File: src/rtl/instr_mem_boot.sv
`default_nettype none
// ============================================================================
//  Module      : instr_mem_boot
//  Description : Boot-loadable instruction memory for the fetch stage. A host
//                streams the program in while in BOOT; in RUN the block serves
//                1-cycle-latency fetches with stall hold, reload and a
//                NOP/fault response for unloaded or out-of-range addresses.
//  Revision    : 1.0 - initial release
// ============================================================================
module instr_mem_boot #(
  parameter int                ADDR_W   = 5,
  parameter int                DATA_W   = 32,
  parameter int                DEPTH    = 32,
  parameter logic [DATA_W-1:0] NOP_WORD = '0
) (
  input  logic              clk,
  input  logic              reset_n,
  // boot load interface
  input  logic              load_valid,
  input  logic [DATA_W-1:0] load_data,
  output logic              load_ready,
  input  logic              load_done,
  input  logic              reload,
  output logic              boot_busy,
  output logic [ADDR_W:0]   load_count,
  // fetch interface
  input  logic              fetch_req,
  input  logic [ADDR_W-1:0] fetch_addr,
  input  logic              fetch_stall,
  output logic [DATA_W-1:0] instr,
  output logic              instr_valid,
  output logic              addr_fault
);

  // Index width of the storage array; never wider than ADDR_W because
  // DEPTH is bounded by 2**ADDR_W.
  localparam int              c_IDX_W = (DEPTH > 1) ? $clog2(DEPTH) : 1;
  // Word count at which loading stops, held at the same width as load_count
  // so a fully populated 2**ADDR_W memory compares correctly.
  localparam logic [ADDR_W:0] c_DEPTH = (ADDR_W + 1)'(DEPTH);

  // Reject impossible geometries at elaboration time.
  if ((DEPTH < 1) || (DEPTH > (1 << ADDR_W))) begin : g_depth_check
    $error("instr_mem_boot: DEPTH must be in 1 .. 2**ADDR_W");
  end

  typedef enum logic [0:0] {
    ST_BOOT = 1'b0,
    ST_RUN  = 1'b1
  } state_t;

  state_t              r_state;
  state_t              w_state_nxt;
  logic [ADDR_W:0]     r_count;
  logic [ADDR_W:0]     w_count_nxt;
  logic [DATA_W-1:0]   r_instr;
  logic [DATA_W-1:0]   w_instr_nxt;
  logic                r_valid;
  logic                w_valid_nxt;
  logic                r_fault;
  logic                w_fault_nxt;
  logic                w_wr_en;
  logic [c_IDX_W-1:0]  w_wr_idx;
  logic [c_IDX_W-1:0]  w_rd_idx;
  logic                w_hit;
  logic [DATA_W-1:0]   r_mem [DEPTH];

  // The load count doubles as the write pointer; it never passes DEPTH
  // because the block leaves BOOT on the write that reaches DEPTH.
  assign w_wr_idx = r_count[c_IDX_W-1:0];
  assign w_rd_idx = fetch_addr[c_IDX_W-1:0];
  // Only loaded words are readable; anything at or above load_count
  // (including addresses beyond DEPTH) is a fault. The read index is only
  // used when w_hit is set, so it is always within the array.
  assign w_hit    = ({1'b0, fetch_addr} < r_count);

  // State and fetch-output registers with asynchronous reset.
  always_ff @(posedge clk or negedge reset_n) begin
    if (!reset_n) begin
      r_state <= ST_BOOT;
      r_count <= '0;
      r_instr <= '0;
      r_valid <= 1'b0;
      r_fault <= 1'b0;
    end else begin
      r_state <= w_state_nxt;
      r_count <= w_count_nxt;
      r_instr <= w_instr_nxt;
      r_valid <= w_valid_nxt;
      r_fault <= w_fault_nxt;
    end
  end

  // Next-state, load-pointer and fetch-result logic.
  always_comb begin
    w_state_nxt = r_state;
    w_count_nxt = r_count;
    w_instr_nxt = r_instr;
    w_valid_nxt = r_valid;
    w_fault_nxt = r_fault;
    w_wr_en     = 1'b0;

    case (r_state)
      ST_BOOT: begin
        // Fetches are ignored while booting.
        w_valid_nxt = 1'b0;
        w_fault_nxt = 1'b0;
        if (load_valid) begin
          w_wr_en     = 1'b1;
          w_count_nxt = r_count + 1'b1;
        end
        // A word presented with load_done is still written and counted.
        if (load_done || (load_valid && ((r_count + 1'b1) == c_DEPTH))) begin
          w_state_nxt = ST_RUN;
        end
      end

      ST_RUN: begin
        // Stall freezes the fetch outputs, even against reload.
        if (!fetch_stall) begin
          if (reload) begin
            // A fetch presented alongside reload is dropped.
            w_valid_nxt = 1'b0;
            w_fault_nxt = 1'b0;
          end else if (fetch_req) begin
            w_valid_nxt = 1'b1;
            if (w_hit) begin
              w_instr_nxt = r_mem[w_rd_idx];
              w_fault_nxt = 1'b0;
            end else begin
              w_instr_nxt = NOP_WORD;
              w_fault_nxt = 1'b1;
            end
          end else begin
            // Idle cycle: instr keeps its last value.
            w_valid_nxt = 1'b0;
            w_fault_nxt = 1'b0;
          end
        end
        if (reload) begin
          w_state_nxt = ST_BOOT;
          w_count_nxt = '0;
        end
      end

      default: begin
        w_state_nxt = ST_BOOT;
        w_count_nxt = '0;
      end
    endcase
  end

  // Program storage; deliberately not reset, stale words stay unreadable.
  always_ff @(posedge clk) begin
    if (w_wr_en) begin
      r_mem[w_wr_idx] <= load_data;
    end
  end

  assign load_ready  = (r_state == ST_BOOT);
  assign boot_busy   = (r_state == ST_BOOT);
  assign load_count  = r_count;
  assign instr       = r_instr;
  assign instr_valid = r_valid;
  assign addr_fault  = r_fault;

endmodule
`default_nettype wire

File: config.mk
export PLATFORM = asap7
export DESIGN_NAME = instr_mem_boot
export DESIGN_NICKNAME = d
export VERILOG_FILES = /design/src/rtl/instr_mem_boot.sv
export SDC_FILE = /design/constraint.sdc
export NUM_CORES = 1
export LEC_CHECK = 0
export BUFFER_PORTS_ARGS = -buffer_cell BUFx2_ASAP7_75t_R
export CAP_MARGIN = 20
export CORE_MARGIN = 1
export CORE_UTILIZATION = 50
export CORNER = WC
export CTS_CLUSTER_DIAMETER = 50
export DETAILED_ROUTE_END_ITERATION = 8
export PLACE_DENSITY = 0.76
export SLEW_MARGIN = 30
export SYNTH_ARGS = -nofsm -noshare
export SYNTH_HDL_FRONTEND = slang
export SYNTH_SLANG_ARGS = --single-unit
File: constraint.sdc
# times in ps, capacitances in fF
create_clock -name clk -period 640 [get_ports clk]
set_input_delay 32 -clock clk [delete_from_list [all_inputs] [get_ports clk]]
set_output_delay 32 -clock clk [all_outputs]
set_load 0.5 [all_outputs]
# [Word level (Yosys, flattened, before mapping)]
# Memories as Yosys holds them, arrays and structs flattened.
# Cells that the tools add are included.
[word_totals] register_bits=41 mem_bits_rw=1024 in_bits=44 elab_cells=39 mem_count=1
[op_classes] addsub=1 magnitude_cmp=1 n_eq_ne=4 muxes=20 n_bitwise=3 reduce_logical=4
[mem_list] memory="r_mem" depth=32 word_bits=32 read_ports=1 rd_ports_with_merged_regs=0 write_ports=1 line="66" source="logic [DATA_W-1:0] r_mem [DEPTH];"
[op_table] operator="$mux 32" n=1
[op_table] operator="$mux 1" n=13
[op_table] operator="$mux 6" n=2
[op_table] operator="$pmux 6 s2" n=1
[op_table] operator="$add 6x1->6 const B" n=1
[op_table] operator="$eq 6x6->1 const B" n=1
[op_table] operator="$lt 5x6->1" n=1
[op_table] operator="$ne 2x2->1 const B" n=3
[op_table] operator="$pmux 1 s2" n=3
[op_table] operator="$reduce_and 4->1" n=1
[op_table] operator="$not 1->1" n=3
[op_table] operator="$reduce_and 2->1" n=1
[op_table] operator="$logic_and 1x1->1" n=1
[op_table] operator="$logic_or 1x1->1" n=1

# [Depth between registers and ports, before layout]
# Gate-level depths: netlist of run 1.
[depth] depth_word=6 depth_mapped=10

# [Worst setup path after synthesis of run 1]
# Ideal clock, no wire load.
[synth_path] kind="flip-flop to flip-flop" from="register r_state" to="memory r_mem[15][10]" arrival_time_ps=449.2 required_ps=611.1 setup_slack_ps=161.9 path_stages_with_launch=9 n_path_buf=2 period_less_slack_ps=478.1 path_cell_list="DFFASRHQNx1 NAND2x1 NOR2x1 AND2x2 AND3x1 BUFx2 BUFx2 NOR2x1 AO21x1"
[synth_via] elab_chain_cells=3
[synth_lines] element="start, declared" line="52" source="state_t r_state;"
[synth_lines] element="start signal, assigned" line="86" source="r_state <= w_state_nxt;"
[synth_lines] element="$mux 1" line="103" source="case (r_state)"
[synth_lines] element="$mux 1" line="155" source="if (w_wr_en) begin"
[synth_lines] element="$mux 1 (implied by the code)" line="156" source="r_mem[w_wr_idx] <= load_data;"
[synth_lines] element="end, declared" line="66"
# Every way passes these cells.

# [Worst setup path in the final report of run 1]
[layout_path] from="register r_state" to="memory r_mem[1][18]"
# The elaborated chain is that of the path after synthesis.

==> impl_metrics.json, run 1 <==
{
  "cp-endpoint": "r_mem[1][18]$_DFFE_PP_",
  "syn-cell-area_um2": 710.1,
  "clockBufferDepth": 3,
  "worstSetupStartpoint": "r_state$_DFF_PN0_",
  "synthTopCellsByArea": "DFFHQNx1 (42%), AO21x1 (16%), NOR2x1 (13%), OA211x2 (4.7%), BUFx2 (4.6%)",
  "synth.distinct_cells": 34,
  "cts_tree": "built",
  "drtIter0Drc": 1295,
  "setup_violations": 0,
  "clk_pin_slew_ps": 27,
  "io_buffers": 85,
  "crit_type": "register to register",
  "finalCritPeriodShare": 0.9259,
  "gp_congestion": 0.5857,
  "synth_top_area_frac": 0.4205,
  "via_per_inst": 8.386,
  "clock_latency_ps": 165,
  "fin_skew_ps": 20.54,
  "power_density_mw_per_mm2": 5554,
  "clkSinkCount": 1065,
  "layout_min_cycle_time_ps": 592.5,
  "place_inst": 5613,
  "die_x_um": 39.69,
  "arrival_ps": 725,
  "fp-row-count": 139,
  "syn_inst": 5553,
  "nFillCells": 6725,
  "root_buffer": "BUFx8",
  "place_worst_setup_slack_ps": 79.38,
  "yosys_warnings": 1,
  "dp_hpwl_um": 10150,
  "fp.dieH_um": 39.69,
  "start_kind": "register",
  "r2r_slack_ps": 47,
  "via_count": 48940,
  "outcome": "complete, no violations",
  "wl_per_cell_um": 2.954,
  "path_max_fanout": 14,
  "tns_ps": 0,
  "grt_overflow_total": 0,
  "postCtsSetupBuffers": 0,
  "hold_path.class": "primary input to register",
  "r2r_start": "r_state$_DFF_PN0_",
  "htree_levels": 2,
  "reg2reg_to": "r_mem[1][18]$_DFFE_PP_",
  "grt_pass1_vias": 41710,
  "hold_viol_final": 0,
  "route.detailed.drc": 0,
  "drive_above_1_share": 0.1983,
  "ys_seq_area_frac": 0.4424,
  "antenna_left": 0,
  "setup_ws_ps": 47.45,
  "yosysTopAreaCell": "DFFHQNx1",
  "antenna_cells": 0,
  "fin_nets": 5487,
  "avgSynthCellArea_um2": 0.1279,
  "p_leak_nw": 9247,
  "finalWirelength_um": 17240,
  "r2r_cells": 9,
  "max-vdd-ir-drop_mv": 4.287,
  "start_util": 0.5027,
  "coreArea_mm2": 0.001413,
  "ys_ff_latch": 1065,
  "grtUsageTotal": 0.1272,
  "max_freq_mhz": 1688,
  "worstSetupEndpointType": "register",
  "rsz0062_at_grt": "false",
  "first_pass_iters": 4,
  "mostFrequentLayoutCell": "AO21x1",
  "slew_viol_final": 0,
  "max_cap_viol_count": 0,
  "numCtsBuffers": 55,
  "pin_count": 86,
  "die-area_mm2": 0.001575,
  "grt_max_degree": 79,
  "fin_cells": 5836,
  "syn_to_final_growth_pct": 3.589,
  "grt_first_pass_wirelength_um": 24970,
  "cp.required_ps": 772,
  "final_cell_mix": "AO21x1 (1303), NOR2x1 (1070), DFFHQNx1 (1024)",
  "slew_headroom": 0.1699,
  "max_slew.worst_pin.slew_ps": 265.6
}
per-stage QoR:
| step | util | power (mW) | hold WS (ps) | cell area, um^2 |
|---|---|---|---|---|
| after floorplan | - | 2.913 | 3.752 | 711.9 |
| after global placement | 0.4940 | 2.984 | 73.00 | 697.9 |
| after detailed placement | 0.4956 | 2.994 | 73.79 | 700.0 |
| after CTS | 0.5181 | 4.073 | 0.1753 | 731.8 |
| after global routing | 0.5208 | 4.176 | 3.276 | 735.6 |
| final | 0.5208 | 4.085 | 10.86 | 735.6 |
how the worst min path moves through the flow:
| stage | end | slack (ps) | cells after the start | startpoint |
|---|---|---|---|---|
| global placement | instr[21]$_DFFE_PN0P_ | 73 | 1 | reset_n |
| detailed placement | instr[21]$_DFFE_PN0P_ | 74 | 1 | reset_n |
| floorplan | addr_fault$_DFFE_PN0P_ | 4 | 0 | reset_n |
| finish | r_mem[19][1]$_DFFE_PP_ | 11 | 4 | load_data[1] |
| global route | r_mem[19][1]$_DFFE_PP_ | 3 | 4 | load_data[1] |
| CTS | r_mem[26][1]$_DFFE_PP_ | 0.2 | 4 | load_data[1] |
what timing repair did:
action,CTS,global route
endpoints found under the setup margin,0,0
endpoints found under the hold margin,1065,0
hold buffers,105,0
worst max-delay path: stages (launching register included):
cell	delay, ps
DFFASRHQNx1	139
NAND2x1	62
NOR2x1	61
AND2x2	52
AND4x1	31
BUFx3	49
BUFx10	58
BUFx10	44
NOR2x1	21
AO21x1	27
synth_stat cells:
library cell,count
AND2x2,292
AND2x4,2
AND3x1,95
AND4x1,5
AO21x1,1303
AO221x1,2
AO222x2,32
AO32x1,1
AOI211x1,32
AOI21x1,1
AOI22x1,65
BUFx12f,7
BUFx2,444
BUFx3,81
BUFx4f,23
BUFx6f,7
DFFASRHQNx1,41
DFFHQNx1,1024
INVx1,282
INVx2,3
INVx3,1
NAND2x1,242
NOR2x1,1070
NOR2x2,2
OA211x2,289
OA21x2,2
OA22x2,2
OAI21x1,18
OR2x2,2
OR3x1,116
OR4x1,64
OR5x1,1
TIEHIx1,1
XNOR2x2,1
flip-flops by register name, summed over array words and instances (netlist names):
name / flops
addr_fault: 1
load_count: 6
instr: 32
instr_valid: 1
r_mem: 1024
r_state: 1
routing by layer:
layer / vias up / part of all wire / wire length (um) / track usage
M4: 280 / 0.15 / 2524 / 0.03060
M2: 26810 / 0.36 / 6208 / 0.3137
M7: - / 0.00087 / 15 / 0.0005629
M1: 18180 / - / - / -
M3: 3661 / 0.47 / 8124 / 0.2556
M6: 4 / 0.00041 / 7 / 0.0003898
M5: 6 / 0.021 / 362 / 0.01994
area by class of cell:
| type | count | area, um^2 | share of cell area |
|---|---|---|---|
| Tap cell | 348 | 10.15 | 0.01380 |
| Clock buffer | 96 | 22.63 | 0.03076 |
| Clock inverter | 6 | 1.458 | 0.001982 |
| Sequential cell | 1065 | 314.1 | 0.4271 |
| Timing Repair Buffer | 355 | 34.25 | 0.04656 |
| Tie cell | 41 | 1.793 | 0.002438 |
| Inverter | 286 | 12.83 | 0.01744 |
| Multi-Input combinational cell | 3639 | 338.3 | 0.4600 |
power breakdown:
group | internal [mW] | switching [mW] | leakage [nW] | total [mW]
clock | 0.580 | 0.536 | 492 | 1.12
combinational | 0.462 | 0.348 | 5300 | 0.815
sequential | 1.98 | 0.170 | 3460 | 2.15
total | 3.02 | 1.05 | 9250 | 4.09
kinds of logic (layout without fill, tap and decap cells):
kind of cell              count (synthesis)  in the layout  synth area share
buffers and inverters                   848            743           0.08108
xor gates and xnor gates                  1              1         0.0002259
DFF                                    1065           1065            0.4424
AOI/OAI and AO/OA                      1747           1747            0.2415
and+or+nand+nor                        1891           1891            0.2347
other                                     1             41        0.00006160
Note: power is estimated with default switching activity, not from simulation.
==> inputs of run 2 (changes only) <==
--- a/config.mk
+++ b/config.mk
@@ -13,6 +13,7 @@
 export CTS_CLUSTER_DIAMETER = 50
 export DETAILED_ROUTE_END_ITERATION = 8
 export PLACE_DENSITY = 0.76
+export RECOVER_POWER = 50
 export SLEW_MARGIN = 30
 export SYNTH_ARGS = -nofsm -noshare
 export SYNTH_HDL_FRONTEND = slang
==> run 2 against run 1 <==
Clock skew up 0.46 ps. Setup slack worse by 18 ps. Core utilization down 0.12 points. Cell area down 0.22%. Non-clock buffer count unchanged. Global-route usage unchanged. Worst hold slack worse by 1.4 ps. Highest routed layer unchanged. Sequential share of layout area up 0.095 points. Largest cell class unchanged. Sequential power about the same.
==> impl_metrics.json, run 2 (same netlist as run 1, synthesis figures left out) <==
{
  "setup_violations": 0,
  "max_freq_mhz": 1639,
  "final_cell_mix": "AO21x1 (1303), NOR2x1 (1070), DFFHQNx1 (1024)",
  "rsz0062_at_grt": "false",
  "finalWirelength_um": 17230,
  "arrival_ps": 757,
  "fin_skew_ps": 21.00,
  "antenna_left": 0,
  "grt_max_degree": 79,
  "min_from": "load_data[1]",
  "path_max_fanout": 14,
  "root_buffer": "BUFx8",
  "dp_hpwl_um": 10150,
  "min_path_cells": 4,
  "slew_viol_final": 0,
  "coreArea_mm2": 0.001413,
  "die_x_um": 39.69,
  "reg2reg_to": "r_mem[1][18]$_DFFE_PP_",
  "wl_per_cell_um": 2.952,
  "tns_ps": 0,
  "fp-row-count": 139,
  "fp.dieH_um": 39.69,
  "gp_congestion": 0.5857,
  "largest_register_ffs": 1024,
  "clkSinkCount": 1065,
  "syn_to_final_growth_pct": 3.359,
  "max_cap_viol_count": 0,
  "grt_overflow_total": 0,
  "mostFrequentLayoutCell": "AO21x1",
  "grt_first_pass_wirelength_um": 24970,
  "grt_pass1_vias": 41710,
  "outcome": "complete, no violations",
  "p_leak_nw": 9148,
  "drive_above_1_share": 0.1979,
  "grtUsageTotal": 0.1272,
  "drtIter0Drc": 1351,
  "fin_nets": 5487,
  "first_pass_iters": 4,
  "postCtsSetupBuffers": 0,
  "clk_pin_slew_ps": 28,
  "clock_latency_ps": 165,
  "r2r_start": "r_state$_DFF_PN0_",
  "max_slew.worst_pin.slew_ps": 304.0,
  "worstSetupEndpointType": "register",
  "antenna_cells": 0,
  "hold_viol_final": 0,
  "setup_ws_ps": 29.83,
  "regMostFlops": "r_mem",
  "clockBufferDepth": 3,
  "cts_tree": "built",
  "io_buffers": 85,
  "pin_count": 86,
  "via_per_inst": 8.422,
  "power_density_mw_per_mm2": 5564,
  "hold_path.class": "primary input to register",
  "layout_min_cycle_time_ps": 610.2,
  "start_kind": "register",
  "crit_type": "register to register",
  "via_count": 49150,
  "r2r_slack_ps": 30,
  "place_worst_setup_slack_ps": 79.38,
  "numCtsBuffers": 55,
  "nFillCells": 6761,
  "route.detailed.drc": 0,
  "slew_headroom": 0.04996,
  "r2r_cells": 9,
  "start_util": 0.5027,
  "hold_end": "r_mem[19][1]$_DFFE_PP_",
  "max-vdd-ir-drop_mv": 4.277,
  "cp.required_ps": 787,
  "die-area_mm2": 0.001575,
  "htree_levels": 2,
  "finalCritPeriodShare": 0.9534
}
run 2: cell count changes in the layout (fill, tap and decap cells not counted):
cell,change
BUFx12f,-2
BUFx4f,-1
BUFx12,-1
BUFx10,-1
INVx1,+2
BUFx5,-5
INVx2,-2
BUFx2,+32
BUFx6f,-6
BUFx3,-16
run 2: how the worst max path moves through the flow:
stage / start / to / slack (ps) / cells after the start
2_1_floorplan: r_state$_DFF_PN0_ / r_mem[15][10]$_DFFE_PP_ / 162 / 8
3_3_place_gp: fetch_addr[2] / instr[8]$_DFFE_PN0P_ / 81 / 8
3_5_place_dp: fetch_addr[2] / instr[15]$_DFFE_PN0P_ / 79 / 8
4_1_cts: r_state$_DFF_PN0_ / r_mem[8][24]$_DFFE_PP_ / 81 / 6
5_1_grt: load_count[2]$_DFFE_PN0P_ / r_mem[27][1]$_DFFE_PP_ / 29 / 6
6_report: r_state$_DFF_PN0_ / r_mem[1][18]$_DFFE_PP_ / 30 / 9
run 2: where the power goes:
part           internal (mW)  switching, mW  total [mW]
clock                  0.580          0.535        1.12
combinational          0.462          0.348       0.815
sequential              1.98          0.170        2.15
run 2: what timing repair did:
action | in CTS | in global routing
setup endpoints to repair | 0 | 0
hold buffers | 105 | 0
hold endpoints to repair | 1065 | 0
run 2: worst max-delay path, cell delays in order, from the launching register on:
cell and delay, ps:
DFFASRHQNx1 133, NAND2x1 43, NOR2x1 59, AND2x2 51, AND4x1 51, BUFx2 74, BUFx10 67, BUFx10 43
NOR2x1 21, AO21x1 35
run 2: final cells by class:
cell class                      count  area, um^2  share of cell area
Sequential cell                  1065       314.1              0.4280
Clock inverter                      6       1.458            0.001986
Tie cell                           41       1.793            0.002443
Timing Repair Buffer              355       32.64             0.04448
Multi-Input combinational cell   3639       338.3              0.4610
Tap cell                          348       10.15             0.01383
Clock buffer                       96       22.63             0.03083
Inverter                          286       12.80             0.01744
run 2: per-layer routing:
layer,wire [um],global-route usage,vias up
M7,8,0.0005629,-
M6,10,0.0003898,2
M5,379,0.01994,6
M4,2505,0.03060,266
M3,8101,0.2556,3688
M2,6221,0.3137,27010
M1,-,-,18180
run 2: through the flow:
step | util | total power [mW] | instance area, um^2 | cells | hold slack, ps
global placement | 0.4940 | 2.984 | 697.9 | 5603 | 73.00
global route | 0.5196 | 4.175 | 734.0 | 5836 | 3.276
CTS | 0.5181 | 4.073 | 731.8 | 5820 | 0.1753
detailed placement | 0.4956 | 2.994 | 700.0 | 5613 | 73.79
finish | 0.5196 | 4.083 | 734.0 | 5836 | 9.462
floorplan | - | 2.913 | 711.9 | 5593 | 3.752
==> inputs of run 3 (changes only) <==
--- a/config.mk
+++ b/config.mk
@@ -7,12 +7,14 @@
 export LEC_CHECK = 0
 export BUFFER_PORTS_ARGS = -buffer_cell BUFx2_ASAP7_75t_R
 export CAP_MARGIN = 20
+export CELL_PAD_IN_SITES_DETAIL_PLACEMENT = 1
+export CELL_PAD_IN_SITES_GLOBAL_PLACEMENT = 2
 export CORE_MARGIN = 1
-export CORE_UTILIZATION = 50
+export CORE_UTILIZATION = 42
 export CORNER = WC
 export CTS_CLUSTER_DIAMETER = 50
 export DETAILED_ROUTE_END_ITERATION = 8
-export PLACE_DENSITY = 0.76
+export PLACE_DENSITY = 0.89
 export RECOVER_POWER = 50
 export SLEW_MARGIN = 30
 export SYNTH_ARGS = -nofsm -noshare
==> run 3 against run 2 <==
Sequential power hardly changed. Routed wire length is 7.1% higher. Non-clock buffer count is 11 lower. Clock power is 6% higher. Global-route usage is 1.2 points lower. Worst hold slack better by 1.0 ps. Cell area is 0.39% higher. Critical endpoint is now r_mem[27][2]$_DFFE_PP_. Largest cell class unchanged. Largest power group unchanged.
==> impl_metrics.json, run 3 (same netlist as run 1, synthesis figures left out) <==
{
  "finalWirelength_um": 18440,
  "die-area_mm2": 0.001859,
  "via_count": 48830,
  "hold_viol_final": 0,
  "outcome": "complete, no violations",
  "fp.dieH_um": 43.12,
  "grt_overflow_total": 0,
  "numCtsBuffers": 58,
  "reg2reg_to": "r_mem[27][2]$_DFFE_PP_",
  "clock_latency_ps": 161,
  "io_buffers": 85,
  "p_leak_nw": 9216,
  "largest_register_ffs": 1024,
  "route.detailed.drc": 0,
  "clk_pin_slew_ps": 27,
  "place_worst_setup_slack_ps": 47.94,
  "via_per_inst": 8.328,
  "rsz0062_at_grt": "false",
  "grt_first_pass_wirelength_um": 26650,
  "max_cap_viol_count": 0,
  "grt_max_degree": 73,
  "syn_to_final_growth_pct": 3.757,
  "cts_tree": "built",
  "fin_skew_ps": 20.41,
  "clockBufferDepth": 3,
  "start_kind": "register",
  "gp_congestion": 0.5701,
  "layout_min_cycle_time_ps": 604.3,
  "r2r_cells": 6,
  "slew_headroom": 0.1430,
  "regArea_um2": 314.1,
  "antenna_cells": 0,
  "r2r_slack_ps": 36,
  "pin_count": 86,
  "final_cell_mix": "AO21x1 (1303), NOR2x1 (1071), DFFHQNx1 (1024)",
  "fp-row-count": 151,
  "dr_wl_m3_um": 9080,
  "postCtsSetupBuffers": 0,
  "min_from": "load_data[4]",
  "start_util": 0.4244,
  "wl_per_cell_um": 3.146,
  "worstSetupEndpointType": "register",
  "coreArea_mm2": 0.001673,
  "root_buffer": "BUFx8",
  "hold_end": "r_mem[2][4]$_DFFE_PP_",
  "first_pass_iters": 4,
  "setup_ws_ps": 35.68,
  "grt_pass1_vias": 43910,
  "drive_above_1_share": 0.1973,
  "hold_buffers": 99,
  "drtIter0Drc": 1251,
  "regMostFlops": "r_mem",
  "clkSinkCount": 1065,
  "power_density_mw_per_mm2": 5646,
  "max_slew.worst_pin.slew_ps": 274.2,
  "max-vdd-ir-drop_mv": 3.041,
  "die_x_um": 43.12,
  "tns_ps": 0,
  "slew_viol_final": 0,
  "multi_input_area_um2": 338.3,
  "path_max_fanout": 28,
  "hold_path.class": "primary input to register",
  "cp.required_ps": 783,
  "mostFrequentLayoutCell": "AO21x1",
  "grtUsageTotal": 0.1155,
  "wl_m4_um": 1634,
  "power_mw": 4.160,
  "fin_nets": 5479,
  "antenna_left": 0,
  "crit_type": "register to register",
  "wl_m2_um": 7374,
  "min_path_cells": 3,
  "nFillCells": 10190,
  "htree_levels": 2,
  "dp_hpwl_um": 10910,
  "finalCritPeriodShare": 0.9442,
  "setup_violations": 0,
  "arrival_ps": 747,
  "r2r_start": "load_count[2]$_DFFE_PN0P_",
  "max_freq_mhz": 1655
}
## run 3: cell count changes in the layout (fill, tap and decap cells not counted), moves of 3 or more
cell     previous run  this run
BUFx16f            56        62
BUFx2             270       256
BUFx3              22        14
BUFx4               3         0
BUFx5              30        23
BUFx6f             27        54
## run 3: power breakdown
part	internal, mW	switching [mW]	leakage (nW)
registers	1.98	0.170	3460
clock network	0.651	0.540	545
logic	0.462	0.348	5210
total	3.09	1.06	9220
## run 3: final cells by class
class | count | area share
repair buffers | 344 | 0.04450
tie cells | 41 | 0.002434
multi-input cells | 3639 | 0.4591
inverters | 286 | 0.01741
clock inverters | 4 | 0.0004551
clock buffers | 106 | 0.03473
flip-flops and latches | 1065 | 0.4264
well taps | 378 | 0.01496
## run 3: how the worst max path moves through the flow
stage / start / endpoint / slack (ps)
3_5_place_dp: fetch_addr[2] / instr[20]$_DFFE_PN0P_ / 48
2_1_floorplan: r_state$_DFF_PN0_ / r_mem[15][10]$_DFFE_PP_ / 162
5_1_grt: load_count[2]$_DFFE_PN0P_ / r_mem[5][1]$_DFFE_PP_ / 30
4_1_cts: r_state$_DFF_PN0_ / r_mem[15][11]$_DFFE_PP_ / 80
6_report: load_count[2]$_DFFE_PN0P_ / r_mem[27][2]$_DFFE_PP_ / 36
3_3_place_gp: fetch_addr[2] / instr[29]$_DFFE_PN0P_ / 47
## run 3: metrics by stage
step                        util  cells  instance area [um^2]  hold WS, ps
after floorplan                -   5593                 711.9        3.752
after global placement    0.4179   5628                 699.3        71.11
after detailed placement  0.4187   5634                 700.6        73.76
after CTS                 0.4386   5843                 733.8       0.1032
after global routing      0.4403   5863                 736.8        2.366
final                     0.4403   5863                 736.8        10.49
## run 3: layer usage
metal	part of all wire	up-vias	track usage
M1	-	18170	-
M2	0.40	27990	0.2798
M3	0.49	2435	0.2442
M4	0.089	227	0.01893
M5	0.019	2	0.01696
M6	0.000054	0	0
M7	0	-	0
## run 3: critical path: stages (launching register included)
cell,delay (ps)
DFFASRHQNx1,154
INVx1,75
OR3x1,85
NOR2x1,30
BUFx2,112
NOR2x1,48
AO21x1,41
